===== config.mk =====
export PLATFORM = ihp-sg13g2
export DESIGN_NAME = spi_secondary_mode_flat
export DESIGN_NICKNAME = d
export VERILOG_FILES = /design/src/rtl/spi_secondary_pkg.sv /design/src/rtl/spi_secondary_mode_if.sv /design/src/rtl/spi_edge_sync.sv /design/src/rtl/spi_secondary_mode.sv /design/src/flat_wrapper.sv
export SDC_FILE = /design/constraint.sdc
export NUM_CORES = 1
export LEC_CHECK = 0
export BUFFER_PORTS_ARGS = -buffer_cell sg13g2_buf_2
export CORE_ASPECT_RATIO = 0.6
export CORE_UTILIZATION = 50
export DETAILED_ROUTE_END_ITERATION = 10
export PLACE_DENSITY = 0.81
export SKIP_LAST_GASP = 1
export SLEW_MARGIN = 20
export SYNTH_ARGS = -nofsm -noshare
export SYNTH_HDL_FRONTEND = slang
export SYNTH_SLANG_ARGS = --single-unit

===== constraint.sdc =====
create_clock -name clk -period 0.88 [get_ports clk]
set_clock_uncertainty 0.1 [all_clocks]
set_input_delay 0.264 -clock clk [delete_from_list [all_inputs] [get_ports clk]]
set_output_delay 0.264 -clock clk [all_outputs]
set_load 0.05 [all_outputs]

===== src/rtl/spi_secondary_pkg.sv =====
// rtl/spi_secondary_pkg.sv - shared types for the SPI secondary
package spi_secondary_pkg;

    typedef struct packed {
        logic cpol;
        logic cpha;
    } spi_mode_t;

    typedef enum logic [0:0] {
        IDLE   = 1'b0,
        ACTIVE = 1'b1
    } spi_state_e;

endpackage


===== src/rtl/spi_secondary_mode_if.sv =====
// rtl/spi_secondary_mode_if.sv - SPI pins plus rx/tx word handshake of the SPI secondary
interface spi_secondary_mode_if #(
    parameter int WordBits = 8
);
    logic                sck;
    logic                in_bit;
    logic                out_bit;
    logic                cs;
    logic                cpol;
    logic                cpha;
    logic [WordBits-1:0] rx_data;
    logic                rx_valid;
    logic [WordBits-1:0] tx_data;
    logic                tx_valid;
    logic                tx_ready;
    logic                underrun;

    modport slave (
        input  sck, in_bit, cs, cpol, cpha, tx_data, tx_valid,
        output out_bit, rx_data, rx_valid, tx_ready, underrun
    );

    modport master (
        output sck, in_bit, cs, cpol, cpha, tx_data, tx_valid,
        input  out_bit, rx_data, rx_valid, tx_ready, underrun
    );
endinterface


===== src/rtl/spi_edge_sync.sv =====
// rtl/spi_edge_sync.sv - multi-flop synchroniser with registered rise/fall pulses
module spi_edge_sync #(
    parameter int   Stages   = 2,
    parameter logic ResetVal = 1'b0
) (
    input  logic clk,
    input  logic rst_n,
    input  logic d,
    output logic q,
    output logic rise,
    output logic fall
);
    logic [Stages-1:0] chain;
    logic              prev;

    // q is the delayed level, so it stays aligned with the edge pulses
    always_ff @(posedge clk or negedge rst_n) begin
        if (!rst_n) begin
            chain <= {Stages{ResetVal}};
            prev  <= ResetVal;
            rise  <= 1'b0;
            fall  <= 1'b0;
        end else begin
            chain <= {chain[Stages-2:0], d};
            prev  <= chain[Stages-1];
            rise  <= chain[Stages-1] & ~prev;
            fall  <= ~chain[Stages-1] & prev;
        end
    end

    assign q = prev;
endmodule


===== src/rtl/spi_secondary_mode.sv =====
// rtl/spi_secondary_mode.sv - SPI secondary; SPI_SECONDARY_MODE_EN enables CPOL/CPHA, otherwise mode 0 only
module spi_secondary_mode
    import spi_secondary_pkg::*;
#(
    parameter int                  WordBits   = 8,
    parameter int                  SyncStages = 2,
    parameter logic [WordBits-1:0] FillWord   = '0
) (
    input logic                 clk,
    input logic                 rst_n,
    spi_secondary_mode_if.slave bus
);
    localparam int              CntW      = $clog2(WordBits);
    localparam logic [0:0]      ST_IDLE   = IDLE;
    localparam logic [0:0]      ST_ACTIVE = ACTIVE;
    localparam logic [CntW-1:0] LastBit   = CntW'(WordBits - 1);

    logic                  sck_s, sck_rise, sck_fall;
    logic                  cs_s, cs_rise, cs_fall;
    logic [SyncStages-1:0] in_sync;
    logic                  in_s;
    logic [0:0]            state;
    spi_mode_t             mode;
    logic [WordBits-1:0]   rx_shift, rx_next, rx_data_q;
    logic [WordBits-1:0]   tx_shift, tx_word, hold;
    logic [CntW-1:0]       rx_cnt, tx_cnt;
    logic                  rx_valid_q, underrun_q, out_bit_q, full;
    logic                  active, go_active, lead, trail;
    logic                  sample_edge, shift_edge, tx_event, load;
    logic                  unused_sync;

    spi_edge_sync #(.Stages(SyncStages), .ResetVal(1'b0)) u_sck_sync (
        .clk(clk), .rst_n(rst_n), .d(bus.sck), .q(sck_s), .rise(sck_rise), .fall(sck_fall)
    );

    spi_edge_sync #(.Stages(SyncStages), .ResetVal(1'b1)) u_cs_sync (
        .clk(clk), .rst_n(rst_n), .d(bus.cs), .q(cs_s), .rise(cs_rise), .fall(cs_fall)
    );

    assign unused_sync = sck_s ^ cs_s;

    always_ff @(posedge clk or negedge rst_n) begin
        if (!rst_n) in_sync <= '0;
        else        in_sync <= {in_sync[SyncStages-2:0], bus.in_bit};
    end
    assign in_s = in_sync[SyncStages-1];

`ifdef SPI_SECONDARY_MODE_EN
    always_ff @(posedge clk or negedge rst_n) begin
        if (!rst_n) begin
            mode <= '0;
        end else if (state == ST_IDLE) begin
            mode.cpol <= bus.cpol;
            mode.cpha <= bus.cpha;
        end
    end
`else
    logic unused_mode;
    assign mode        = '0;
    assign unused_mode = bus.cpol ^ bus.cpha;
`endif

    // a cs deassert wins over any sck edge seen in the same cycle
    assign active      = (state == ST_ACTIVE) && !cs_rise;
    assign go_active   = (state == ST_IDLE) && cs_fall;
    assign lead        = mode.cpol ? sck_fall : sck_rise;
    assign trail       = mode.cpol ? sck_rise : sck_fall;
    assign sample_edge = active && (mode.cpha ? trail : lead);
    assign shift_edge  = active && (mode.cpha ? lead : trail);
    assign tx_event    = shift_edge || (go_active && !mode.cpha);
    assign load        = tx_event && (tx_cnt == '0);
    assign tx_word     = load ? (full ? hold : FillWord) : tx_shift;
    assign rx_next     = {rx_shift[WordBits-2:0], in_s};

    always_ff @(posedge clk or negedge rst_n) begin
        if (!rst_n) begin
            state      <= ST_IDLE;
            rx_shift   <= '0;
            rx_cnt     <= '0;
            rx_data_q  <= '0;
            rx_valid_q <= 1'b0;
            tx_shift   <= '0;
            tx_cnt     <= '0;
            hold       <= '0;
            full       <= 1'b0;
            out_bit_q  <= 1'b0;
            underrun_q <= 1'b0;
        end else begin
            rx_valid_q <= 1'b0;
            underrun_q <= 1'b0;

            if (go_active)
                state <= ST_ACTIVE;
            else if (state == ST_ACTIVE && cs_rise)
                state <= ST_IDLE;

            if (sample_edge) begin
                rx_shift <= rx_next;
                if (rx_cnt == LastBit) begin
                    rx_cnt     <= '0;
                    rx_data_q  <= rx_next;
                    rx_valid_q <= 1'b1;
                end else begin
                    rx_cnt <= rx_cnt + 1'b1;
                end
            end else if (!active) begin
                rx_cnt <= '0;
            end

            if (tx_event) begin
                out_bit_q <= tx_word[WordBits-1];
                tx_shift  <= {tx_word[WordBits-2:0], 1'b0};
                tx_cnt    <= (tx_cnt == LastBit) ? '0 : tx_cnt + 1'b1;
            end else if (!active) begin
                tx_cnt <= '0;
            end

            if (load && !full)
                underrun_q <= 1'b1;

            // writes are only accepted while empty, so they never race a load of valid data
            if (bus.tx_valid && !full) begin
                hold <= bus.tx_data;
                full <= 1'b1;
            end else if (load) begin
                full <= 1'b0;
            end
        end
    end

    assign bus.out_bit  = out_bit_q;
    assign bus.rx_data  = rx_data_q;
    assign bus.rx_valid = rx_valid_q;
    assign bus.tx_ready = !full;
    assign bus.underrun = underrun_q;
endmodule


===== src/flat_wrapper.sv =====
// flat-port wrapper written by rule: the top's interface ports become plain ports
module spi_secondary_mode_flat import spi_secondary_pkg::*;
#(
    parameter int                  WordBits   = 8,
    parameter int                  SyncStages = 2,
    parameter logic [WordBits-1:0] FillWord   = '0
)
  (clk, rst_n, bus_sck, bus_in_bit, bus_cs, bus_cpol, bus_cpha, bus_tx_data, bus_tx_valid, bus_out_bit, bus_rx_data, bus_rx_valid, bus_tx_ready, bus_underrun);
  spi_secondary_mode_if #(.WordBits(WordBits)) bus_i ();
  input logic clk;
  input logic rst_n;
  input wire logic [$bits(bus_i.sck)-1:0] bus_sck;
  input wire logic [$bits(bus_i.in_bit)-1:0] bus_in_bit;
  input wire logic [$bits(bus_i.cs)-1:0] bus_cs;
  input wire logic [$bits(bus_i.cpol)-1:0] bus_cpol;
  input wire logic [$bits(bus_i.cpha)-1:0] bus_cpha;
  input wire logic [$bits(bus_i.tx_data)-1:0] bus_tx_data;
  input wire logic [$bits(bus_i.tx_valid)-1:0] bus_tx_valid;
  output wire logic [$bits(bus_i.out_bit)-1:0] bus_out_bit;
  output wire logic [$bits(bus_i.rx_data)-1:0] bus_rx_data;
  output wire logic [$bits(bus_i.rx_valid)-1:0] bus_rx_valid;
  output wire logic [$bits(bus_i.tx_ready)-1:0] bus_tx_ready;
  output wire logic [$bits(bus_i.underrun)-1:0] bus_underrun;
  assign bus_i.sck = bus_sck;
  assign bus_i.in_bit = bus_in_bit;
  assign bus_i.cs = bus_cs;
  assign bus_i.cpol = bus_cpol;
  assign bus_i.cpha = bus_cpha;
  assign bus_i.tx_data = bus_tx_data;
  assign bus_i.tx_valid = bus_tx_valid;
  assign bus_out_bit = bus_i.out_bit;
  assign bus_rx_data = bus_i.rx_data;
  assign bus_rx_valid = bus_i.rx_valid;
  assign bus_tx_ready = bus_i.tx_ready;
  assign bus_underrun = bus_i.underrun;
  spi_secondary_mode #(.WordBits(WordBits), .SyncStages(SyncStages), .FillWord(FillWord)) u_core (.clk(clk), .rst_n(rst_n), .bus(bus_i));
endmodule

# After elaboration in Yosys (flattened, before gate mapping)
# Cells that the tools add are included.
# word_totals
regBits	53
wordCells	64
# op_classes
bitwise_logic	9
n_eq_ne	4
n_reduce_logical	15
addsub	2
n_mux	14
# op_table
operator	count
$mux W8	2
$mux W3	5
$logic_and A1 B1 Y1	8
$mux W1	7
$add A3 B1 Y3 const B	2
$eq A3 B3 Y1 const B	2
$not A1 Y1	5
$and A1 B1 Y1	4
$ne A2 B2 Y1 const B	2
$reduce_bool A2 Y1	2
$logic_not A3 Y1	1
$logic_not A1 Y1	2
$reduce_and A2 Y1	1
$logic_or A1 B1 Y1	1

# Logic depth before layout (Yosys ltp)
# Gate-level depths: netlist (run 1).
# depth
ltp_word	7
mapped_depth	6
ltp_nobuf	4

# Cells and area by module
# A second synthesis (run 1) with hierarchy kept.
# hier_totals
cells_unflattened	152
hier_area_um2	3810.2
# by_module_without_submodules
mod	instances	area_per_inst_um2	seq_area_each_um2	cells_per_inst
spi_secondary_mode	1	3265.9	2106.5	136
spi_edge_sync (u_core.u_cs_sync)	1	281.2	244.9	9
spi_edge_sync (u_core.u_sck_sync)	1	263.1	244.9	7

# Least setup slack after synthesis (run 1)
# No wires, ideal clock.
# synth_timing
kind	register to register
startpoint	reg u_core.u_sck_sync.rise
endpoint	reg u_core.rx_data_q[0], in the netlist u_core.bus.rx_data[0]
t_arrival_ns	0.728
path_stages_with_launch	5
slack_ns	-0.071
period_less_slack_ns	0.951
path_cell_list	dfrbpq_1 > nand3_1 > nor3_1 > buf_2 > mux2_1
# synth_between
elab_chain_len	2
# synth_rtl
item	line_no	source
from (decl)	spi_edge_sync.sv:10	output logic rise,
from (signal assigned)	spi_edge_sync.sv:26	rise <= chain[Stages-1] & ~prev;
$logic_and A1 B1 Y1	spi_secondary_mode.sv:68	assign sample_edge = active && (mode.cpha ? trail : lead);
$reduce_and A2 Y1 (no line)	--	
to (signal assigned)	spi_secondary_mode.sv:101	rx_data_q <= rx_next;
to (decl)	spi_secondary_mode.sv:24	logic [WordBits-1:0] rx_shift, rx_next, rx_data_q;
# Every way passes these cells.
# A chain may end at the register's enable or synchronous reset.

# Worst setup path in the final report (run 1)
# layout_timing
startpoint	reg u_core.tx_cnt[0]
endpoint	reg u_core.tx_shift[3]
# layout_between
elab_chain_len	3
# layout_rtl
item	line_no	source
from (decl)	spi_secondary_mode.sv:26	logic [CntW-1:0] rx_cnt, tx_cnt;
from (signal assigned)	spi_secondary_mode.sv:113	tx_cnt <= (tx_cnt == LastBit) ? '0 : tx_cnt + 1'b1;
$logic_not A3 Y1	spi_secondary_mode.sv:71	assign load = tx_event && (tx_cnt == '0);
$logic_and A1 B1 Y1	spi_secondary_mode.sv:71	
$mux W8	spi_secondary_mode.sv:72	assign tx_word = load ? (full ? hold : FillWord) : tx_shift;
to (signal assigned)	spi_secondary_mode.sv:112	tx_shift <= {tx_word[WordBits-2:0], 1'b0};
to (decl)	spi_secondary_mode.sv:25	logic [WordBits-1:0] tx_shift, tx_word, hold;
# Every way passes these cells.

==> results_dict.tcl, run 1 <==
set metrics [dict create \
    ys_seq_area_frac 0.699 \
    cp_num_cells 4 \
    p_leak_nw 188 \
    insertion_delay_ps 230 \
    critPathTopFamily "simple AND/OR/NAND/NOR gates" \
    finalNonFillerCells 238 \
    place_area_um2 4320 \
    drv_cap 0 \
    whs_ps 37.6 \
    critPathSlowestCell "or3_2" \
    hold_violations 0 \
    grt_pass1_vias 1445 \
    cts-buffers-inserted 9 \
    whs_path_depth 2 \
    synthCells 150 \
    cp_cell_sequence "buf_1, or3_2, a21oi_1, a21oi_2" \
    layout_commonest_cell "dfrbpq_1" \
    port-buffer-count 25 \
    p_per_area_nw_per_um2 1350 \
    postRouteAntennaNets 0 \
    path_buf_inv 1 \
    irDropWorstVdd_uv 7880 \
    r2r_cells 4 \
    cts_max_level 3 \
    worstHoldPathType "primary input to flop" \
    grt_pass1_wl_um 9780 \
    final_cell_area_um2 4920 \
    rsz0062_at_grt "yes" \
    grt-ovfl-total 0 \
    nNetsFinal 253 \
    final_cell_mix "dfrbpq_1, buf_1, mux2_1, buf_8, buf_2" \
    drc 0 \
    gp_congestion 0.483 \
    status "complete, but fails checks" \
    period_needed_ps 969 \
    fin_crit_sh 1.10 \
    grt_use_total 0.0591 \
    cp_max_fo 6 \
    timing.slew.headroom 0.943 \
    yosys.area.top_type_share 0.699 \
    clockRootBuffer "buf_4" \
    setup_violations 39 \
    crit_path_start_kind "flop" \
    setup_ws_ps -88.9 \
    violations "negative setup slack" \
    multi_input_area_um2 1090 \
    syn_avg_cell_area_um2 24.8 \
    die_h_um 102 \
    nFillCells 271 \
    metal4_length_um 220 \
    grt_max_degree 9 \
    synth_area_leader_cell "dfrbpq_1" \
    taps 0 \
    path_clk_slew_ps 50 \
    power_w 0.00665 \
    core.rowCount 17 \
    antennaDiodeCount 0 \
    areaGrowthSynthToFinish_pct 32.5 \
    clockBufferDepth 2 \
    dp_hpwl_um 4140 \
    vias_per_cell 5.86 \
    synth_area_leaders "dfrbpq_1, mux2_1, a21oi_1, and3_1, nor2_1" \
    die_x_um 146 \
    dp.cells 206 \
    wirelength_metal2_um 3560 \
    dieArea_um2 14900 \
    drv_fanout 0 \
    drtPass1Iterations 7 \
    route.top_layer_used "Metal5" \
    start_util 0.522 \
    grt_antenna_before_repair 0 \
    fmax_mhz 1030 \
    drt_iter0_drc 86 \
    ys_ff_latch 53 \
    cp.arrival_ps 980 \
    drive_gt1_frac 0.353 \
    ys_warn_count 1 \
    worst_slew_pin_slew_ps 144 \
    cts_sinks 53 \
    wl_per_cell_um 25.7 \
    synth_cell_types 25 \
    totalWireLength_um 6120 \
    core_area_um2 7130 \
    cp.required_ps 900 \
    tritoncts "built" \
    route.metal3.wl_um 2340 \
    cp_slowest_stage_delay_ps 260 \
    register_area_um2 2620 \
    vias 1394 \
    ys.flop_type "dfrbpq_1" \
    slew_viol_final 0 \
    synthesis.nets 166 \
    io_pins 28 \
    cp-end-kind "flop" \
    syn_area_um2 3720 \
    critPathKind "flop to flop" \
]
## through the flow
step,setup TNS [ps],utilization,worst slack [ps]
6_report,-1470,0.691,-88.9
5_1_grt,-3950,0.691,-148
2_1_floorplan,-314,-,-48.8
3_5_place_dp,-2070,0.606,-118
3_3_place_gp,-1100,0.606,-62.1
4_1_cts,-1490,0.674,-92.1
## path summary, 6_finish.rpt
kind / startpoint / endpoint / slack, ps
worst max-delay path: u_core.tx_cnt[0]$_DFFE_PN0P_ / u_core.tx_shift[3]$_DFFE_PN0P_ / -90
min in group asynchronous: rst_n / u_core.rx_cnt[0]$_DFFE_PN0P_ / 200
worst max register to register: u_core.tx_cnt[0]$_DFFE_PN0P_ / u_core.tx_shift[3]$_DFFE_PN0P_ / -90
worst min-delay path: bus_cs / u_core.u_cs_sync.chain[0]$_DFF_PN1_ / 40
max in group asynchronous: rst_n / u_core.bus.rx_valid$_DFF_PN0_ / 330
worst min register to register: u_core.u_sck_sync.chain[0]$_DFF_PN0_ / u_core.u_sck_sync.chain[1]$_DFF_PN0_ / 100
## report_power, final
group | internal, W | switching, W | total (W)
combinational | 0.000783 | 0.000677 | 0.00146
sequential | 0.00407 | 0.000255 | 0.00432
clock | 0.000387 | 0.000480 | 0.000867
## cell type report
type                    count  area share
repair buffers             83       0.209
inverters                   6     0.00700
clock inverters             3     0.00332
clock buffers               9      0.0265
flip-flops and latches     53       0.532
multi-input cells          84       0.221
## flip-flops by register name (all words and copies together) (netlist names), 2 cells and up
signal / cells
u_core.bus.rx_data: 8
u_core.hold: 8
u_core.in_sync: 2
u_core.rx_cnt: 3
u_core.rx_shift: 7
u_core.tx_cnt: 3
u_core.tx_shift: 7
u_core.u_cs_sync.chain: 2
u_core.u_sck_sync.chain: 2
## cells in the mapped netlist (3+ instances only)
master and number:
nor2b_1 5, nor2_1 10, inv_1 6, buf_1 4
xnor2_1 3, nand2_1 4, a21oi_1 12, buf_2 3
and3_1 6, mux2_1 24, o21ai_1 6, dfrbpq_1 53
## repair_timing
item,4_1_cts,5_1_grt
hold buffers,0,2
gates resized for setup,52,7
setup buffers,9,10
hold endpoints to repair,0,2
setup endpoints to repair,40,41
pin swaps,18,4
## kinds of logic (layout without fill, tap and decap cells)
logic type | after synthesis | in the layout | share of synthesized area
DFF | 53 | 53 | 0.699
muxes | 24 | 24 | 0.117
xor gates and xnor gates | 4 | 4 | 0.0156
buffers and inverters | 13 | 101 | 0.0239
AOI/OAI and AO/OA | 20 | 20 | 0.0503
and+or+nand+nor | 36 | 36 | 0.0942
## worst reg2reg max path, stage by stage, from the launching register on
cell and delay [ps]:
dfrbpq_1 190, buf_1 100, or3_2 260, a21oi_1 130, a21oi_2 70
## metal layers
| metal | track usage | vias up |
|---|---|---|
| Metal4 | 0.00247 | 2 |
| Metal2 | 0.158 | 620 |
| Metal3 | 0.0858 | 35 |
| Metal5 | 0 | - |
| Metal1 | - | 737 |
(Power assumes the default switching activity.)
==> run 2, diff against run 1 <==
--- a/config.mk
+++ b/config.mk
@@ -11,4 +11,3 @@
 export DETAILED_ROUTE_END_ITERATION = 10
-export PLACE_DENSITY = 0.81
-export SKIP_LAST_GASP = 1
+export PLACE_DENSITY = 0.86
 export SLEW_MARGIN = 20
==> constraint.sdc (replaced) <==
create_clock -name clk -period 0.88 [get_ports clk]
set_clock_uncertainty 0.1 [all_clocks]
set_input_delay 0 -clock clk [delete_from_list [all_inputs] [get_ports clk]]
set_output_delay 0 -clock clk [all_outputs]
set_load 0.05 [all_outputs]
==> results_dict.tcl, run 2 (synthesis results as in run 1) <==
set metrics [dict create \
    status "complete, but fails checks" \
    violations "negative setup slack" \
    rsz0062_at_grt "yes" \
    drv_fanout 0 \
    grt_use_total 0.0613 \
    setup_ws_ps -151 \
    use_metal2 0.164 \
    seqPwrFrac 0.655 \
    drv_cap 0 \
    postRouteAntennaNets 0 \
    grt_max_degree 9 \
    die_x_um 146 \
    antennaDiodeCount 0 \
    die_h_um 102 \
    taps 0 \
    io_pins 28 \
    layout_commonest_cell "dfrbpq_1" \
    areaGrowthSynthToFinish_pct 27.7 \
    finalNonFillerCells 234 \
    cp-end-kind "flop" \
    wl_per_cell_um 29.3 \
    p_comb_frac 0.208 \
    vias 1445 \
    path_clk_slew_ps 50 \
    cts_sinks 53 \
    fin_tns_setup_ps -2250 \
    port-buffer-count 25 \
    cts-buffers-inserted 9 \
    period_needed_ps 1030 \
    grt-busiest-layer "Metal2" \
    critPathKind "flop to flop" \
    worstHoldPathType "flop to flop" \
    hold_violations 0 \
    totalWireLength_um 6870 \
    nFillCells 276 \
    cp.arrival_ps 1050 \
    clockBufferDepth 2 \
    metal3_usage 0.0909 \
    clockRootBuffer "buf_4" \
    fin_crit_sh 1.17 \
    setup_violations 29 \
    timing.slew.headroom 0.908 \
    p_int_w 0.00515 \
    cp.required_ps 890 \
    p_sw_w 0.00149 \
    clkPwrFrac 0.137 \
    fmax_mhz 970 \
    vias_per_cell 6.18 \
    core.rowCount 17 \
    final_cell_mix "dfrbpq_1, buf_2, mux2_1, buf_1, dlygate4sd3_1" \
    insertion_delay_ps 230 \
    core_area_um2 7130 \
    drc 0 \
    worst_slew_pin_slew_ps 231 \
    nNetsFinal 249 \
    grt_pass1_wl_um 10100 \
    cp_max_fo 3 \
    cts_max_level 3 \
    drt_iter0_drc 96 \
    tritoncts "built" \
    drive_gt1_frac 0.312 \
    start_util 0.522 \
    p_leak_nw 194 \
    dp.cells 201 \
    dp_hpwl_um 4370 \
    swShare 0.224 \
    power_w 0.00664 \
    drtPass1Iterations 4 \
    dieArea_um2 14900 \
    slew_viol_final 0 \
    grt-ovfl-total 0 \
    grt_antenna_before_repair 0 \
    irDropWorstVdd_uv 9550 \
    grt_pass1_vias 1464 \
    use_metal4 0 \
    crit_path_start_kind "flop" \
    gp_congestion 0.478 \
    p_per_area_nw_per_um2 1400 \
]
[run 2: through the flow]
step	instance area (um2)	hold slack, ps	setup WS (ps)	util
after floorplan	3750	-67.8	-48.8	-
after global placement	4210	-9.08	-56.4	0.591
after detailed placement	4210	-7.56	-126	0.591
after CTS	4670	18.4	-95.6	0.656
after global routing	4740	101	-205	0.666
final	4740	95.9	-151	0.666
[run 2: final cells by class]
class                           count  area [um2]  area share
Sequential cell                    53        2600       0.548
Multi-Input combinational cell     84        1100       0.231
Timing Repair Buffer               79         865       0.182
Clock buffer                        9         131      0.0275
Inverter                            6        32.7     0.00688
Clock inverter                      3        16.3     0.00344
[run 2: critical path: stages, from the launching register on]
cell and delay (ps):
dfrbpq_1 200, nand3_1 150, nor3_2 160, buf_2 140, mux2_1 170
[run 2: power groups by stage]
| stage | Combinational (W) | Clock, W | Sequential (W) |
|---|---|---|---|
| floorplan | 0.000725 | 0 | 0.00430 |
| global placement | 0.00109 | 0 | 0.00429 |
| detailed placement | 0.00117 | 0 | 0.00434 |
| CTS | 0.00128 | 0.000896 | 0.00431 |
| global route | 0.00149 | 0.000998 | 0.00439 |
| finish | 0.00138 | 0.000912 | 0.00434 |
[run 2: timing repair]
item | 4_1_cts | 5_1_grt
hold buffers | 12 | 1
pin swaps | 6 | 8
cloned | 0 | 0
setup buffers | 7 | 4
gates resized for setup | 18 | 10
setup endpoints to repair | 28 | 34
endpoints found under the hold margin | 13 | 1
[run 2: worst paths after layout]
| kind | startpoint | to | slack (ps) | cells past startpoint |
|---|---|---|---|---|
| max in group asynchronous | rst_n | u_core.hold[4]$_DFFE_PN0P_ | 70 | 4 |
| worst max register to register | u_core.u_sck_sync.rise$_DFF_PN0_ | u_core.bus.rx_data[2]$_DFFE_PN0P_ | -150 | 4 |
| worst min register to register | u_core.u_cs_sync.chain[0]$_DFF_PN1_ | u_core.u_cs_sync.chain[1]$_DFF_PN1_ | 100 | 0 |
| min in group asynchronous | rst_n | u_core.in_sync[1]$_DFF_PN0_ | 290 | 2 |
| worst max-delay path | u_core.u_sck_sync.rise$_DFF_PN0_ | u_core.bus.rx_data[2]$_DFFE_PN0P_ | -150 | 4 |
| worst min-delay path | u_core.u_cs_sync.chain[0]$_DFF_PN1_ | u_core.u_cs_sync.chain[1]$_DFF_PN1_ | 100 | 0 |
[run 2: metal layers]
| metal | up-vias | routed length [um] |
|---|---|---|
| Metal1 | 722 | - |
| Metal2 | 687 | 3930 |
| Metal3 | 36 | 2790 |
| Metal4 | 0 | 147 |
| Metal5 | - | 0 |
==> run 3, diff against run 2 <==
CELL_PAD_IN_SITES_DETAIL_PLACEMENT = 1   (was not set)
CELL_PAD_IN_SITES_GLOBAL_PLACEMENT = 2   (was not set)
CORE_UTILIZATION = 37   (was 50)
==> results_dict.tcl, run 3 (synthesis results as in run 1) <==
set metrics [dict create \
    dp.cells 200 \
    worst_slew_pin_slew_ps 168 \
    die_x_um 164 \
    cts_max_level 3 \
    cp_slowest_stage_delay_ps 200 \
    drv_fanout 0 \
    reg2reg_setup_slack_ps -100 \
    postRouteAntennaNets 0 \
    use_metal4 0 \
    cp_cell_sequence "buf_1, o21ai_1, buf_2, or3_2, a22oi_1" \
    dp_hpwl_um 4320 \
    violations "negative setup slack" \
    grt_pass1_vias 1492 \
    fmax_mhz 1030 \
    postLayoutCoreUtil 0.491 \
    register_area_um2 2600 \
    nNetsFinal 246 \
    cts-buffers-inserted 9 \
    start_util 0.382 \
    p_per_area_nw_per_um2 1370 \
    irDropWorstVdd_uv 8180 \
    clockBufferDepth 2 \
    crit_path_start_kind "flop" \
    cp.arrival_ps 980 \
    totalWireLength_um 5880 \
    dieArea_um2 18500 \
    core.rowCount 20 \
    fin_tns_setup_ps -1490 \
    gp_congestion 0.505 \
    nFillCells 602 \
    setup_violations 28 \
    grt_use_total 0.0474 \
    worstHoldPathType "primary input to flop" \
    final_cell_mix "dfrbpq_1, buf_2, mux2_1, buf_1, buf_4" \
    port-buffer-count 25 \
    critPathSlowestCell "dfrbpq_1" \
    timing.slew.headroom 0.933 \
    vias 1293 \
    areaGrowthSynthToFinish_pct 28.5 \
    metal3_usage 0.0831 \
    drv_cap 0 \
    place_area_um2 4240 \
    grt-ovfl-total 0 \
    status "complete, but fails checks" \
    final_cell_area_um2 4770 \
    p_leak_nw 325 \
    wl_per_cell_um 25.5 \
    use_metal2 0.109 \
    drc 0 \
    drtPass1Iterations 3 \
    path_clk_slew_ps 50 \
    drt_iter0_drc 51 \
    multi_input_area_um2 1100 \
    grt_antenna_before_repair 0 \
    cts_sinks 53 \
    hold_violations 0 \
    critPathKind "flop to flop" \
    grt_max_degree 9 \
    layout_commonest_cell "dfrbpq_1" \
    period_needed_ps 975 \
    grt-busiest-layer "Metal2" \
    cp-end-kind "flop" \
    core_area_um2 9730 \
    insertion_delay_ps 230 \
    fin_crit_sh 1.11 \
    vias_per_cell 5.60 \
    grt_pass1_wl_um 9580 \
    rsz0062_at_grt "yes" \
    cp.required_ps 890 \
    die_h_um 113 \
    io_pins 28 \
    finalNonFillerCells 231 \
    tritoncts "built" \
    drive_gt1_frac 0.333 \
    taps 0 \
    slew_viol_final 0 \
    cp_max_fo 4 \
    antennaDiodeCount 0 \
    clockRootBuffer "buf_4" \
    setup_ws_ps -95.1 \
]
run 3: cell types whose count changed in the layout (fill, tap and decap cells not counted), moves of 2 or more:
cell     change
buf_4        +2
a21oi_2      +3
buf_1        -6
a21oi_1      -3
run 3: layer usage:
layer	share of wire	wire, um
Metal5	0	0
Metal4	0.0014	8
Metal3	0.47	2780
Metal2	0.53	3090
run 3: worst paths after layout:
kind	from	end	depth (start not counted)
max	u_core.tx_cnt[0]$_DFFE_PN0P_	u_core.tx_cnt[2]$_DFFE_PN0P_	5
min	bus_tx_valid	u_core.full$_DFFE_PN0P_	4
max reg2reg	u_core.tx_cnt[0]$_DFFE_PN0P_	u_core.tx_cnt[2]$_DFFE_PN0P_	5
min reg2reg	u_core.u_sck_sync.chain[0]$_DFF_PN0_	u_core.u_sck_sync.chain[1]$_DFF_PN0_	0
max in group asynchronous	rst_n	u_core.hold[4]$_DFFE_PN0P_	4
min in group asynchronous	rst_n	u_core.bus.rx_data[6]$_DFFE_PN0P_	2
run 3: final cells by class:
type                    count  area share
clock buffers               9      0.0274
inverters                   6     0.00684
repair buffers             76       0.186
flip-flops and latches     53       0.545
clock inverters             3     0.00342
multi-input cells          84       0.231
run 3: stage by stage:
step	power [W]	hold slack (ps)	setup slack, ps
after floorplan	0.00502	-67.8	-48.8
after global placement	0.00540	-8.49	-54.6
after detailed placement	0.00548	-7.94	-118
after CTS	0.00649	17.1	-87.8
after global routing	0.00687	0.205	-165
final	0.00656	8.44	-95.1
run 3: power breakdown:
group          internal (W)  switching [W]  total, W
Sequential          0.00406       0.000260   0.00432
Clock              0.000387       0.000497  0.000885
Combinational      0.000727       0.000630   0.00136
run 3: critical path: cells and delay by family (launching register included):
| family | cells | cell delay, ps |
|---|---|---|
| flip-flops | 1 | 200 |
| AND/OR/NAND/NOR | 1 | 160 |
| AO/OA/AOI/OAI | 2 | 160 |
| buffers and inverters | 2 | 230 |
run 3: repair_timing:
action / in CTS / in global routing
resized for setup: 14 / 14
hold buffers: 12 / 0
pin swaps: 7 / 14
setup buffers: 3 / 4
endpoints found under the setup margin: 23 / 35
hold endpoints to repair: 19 / 0
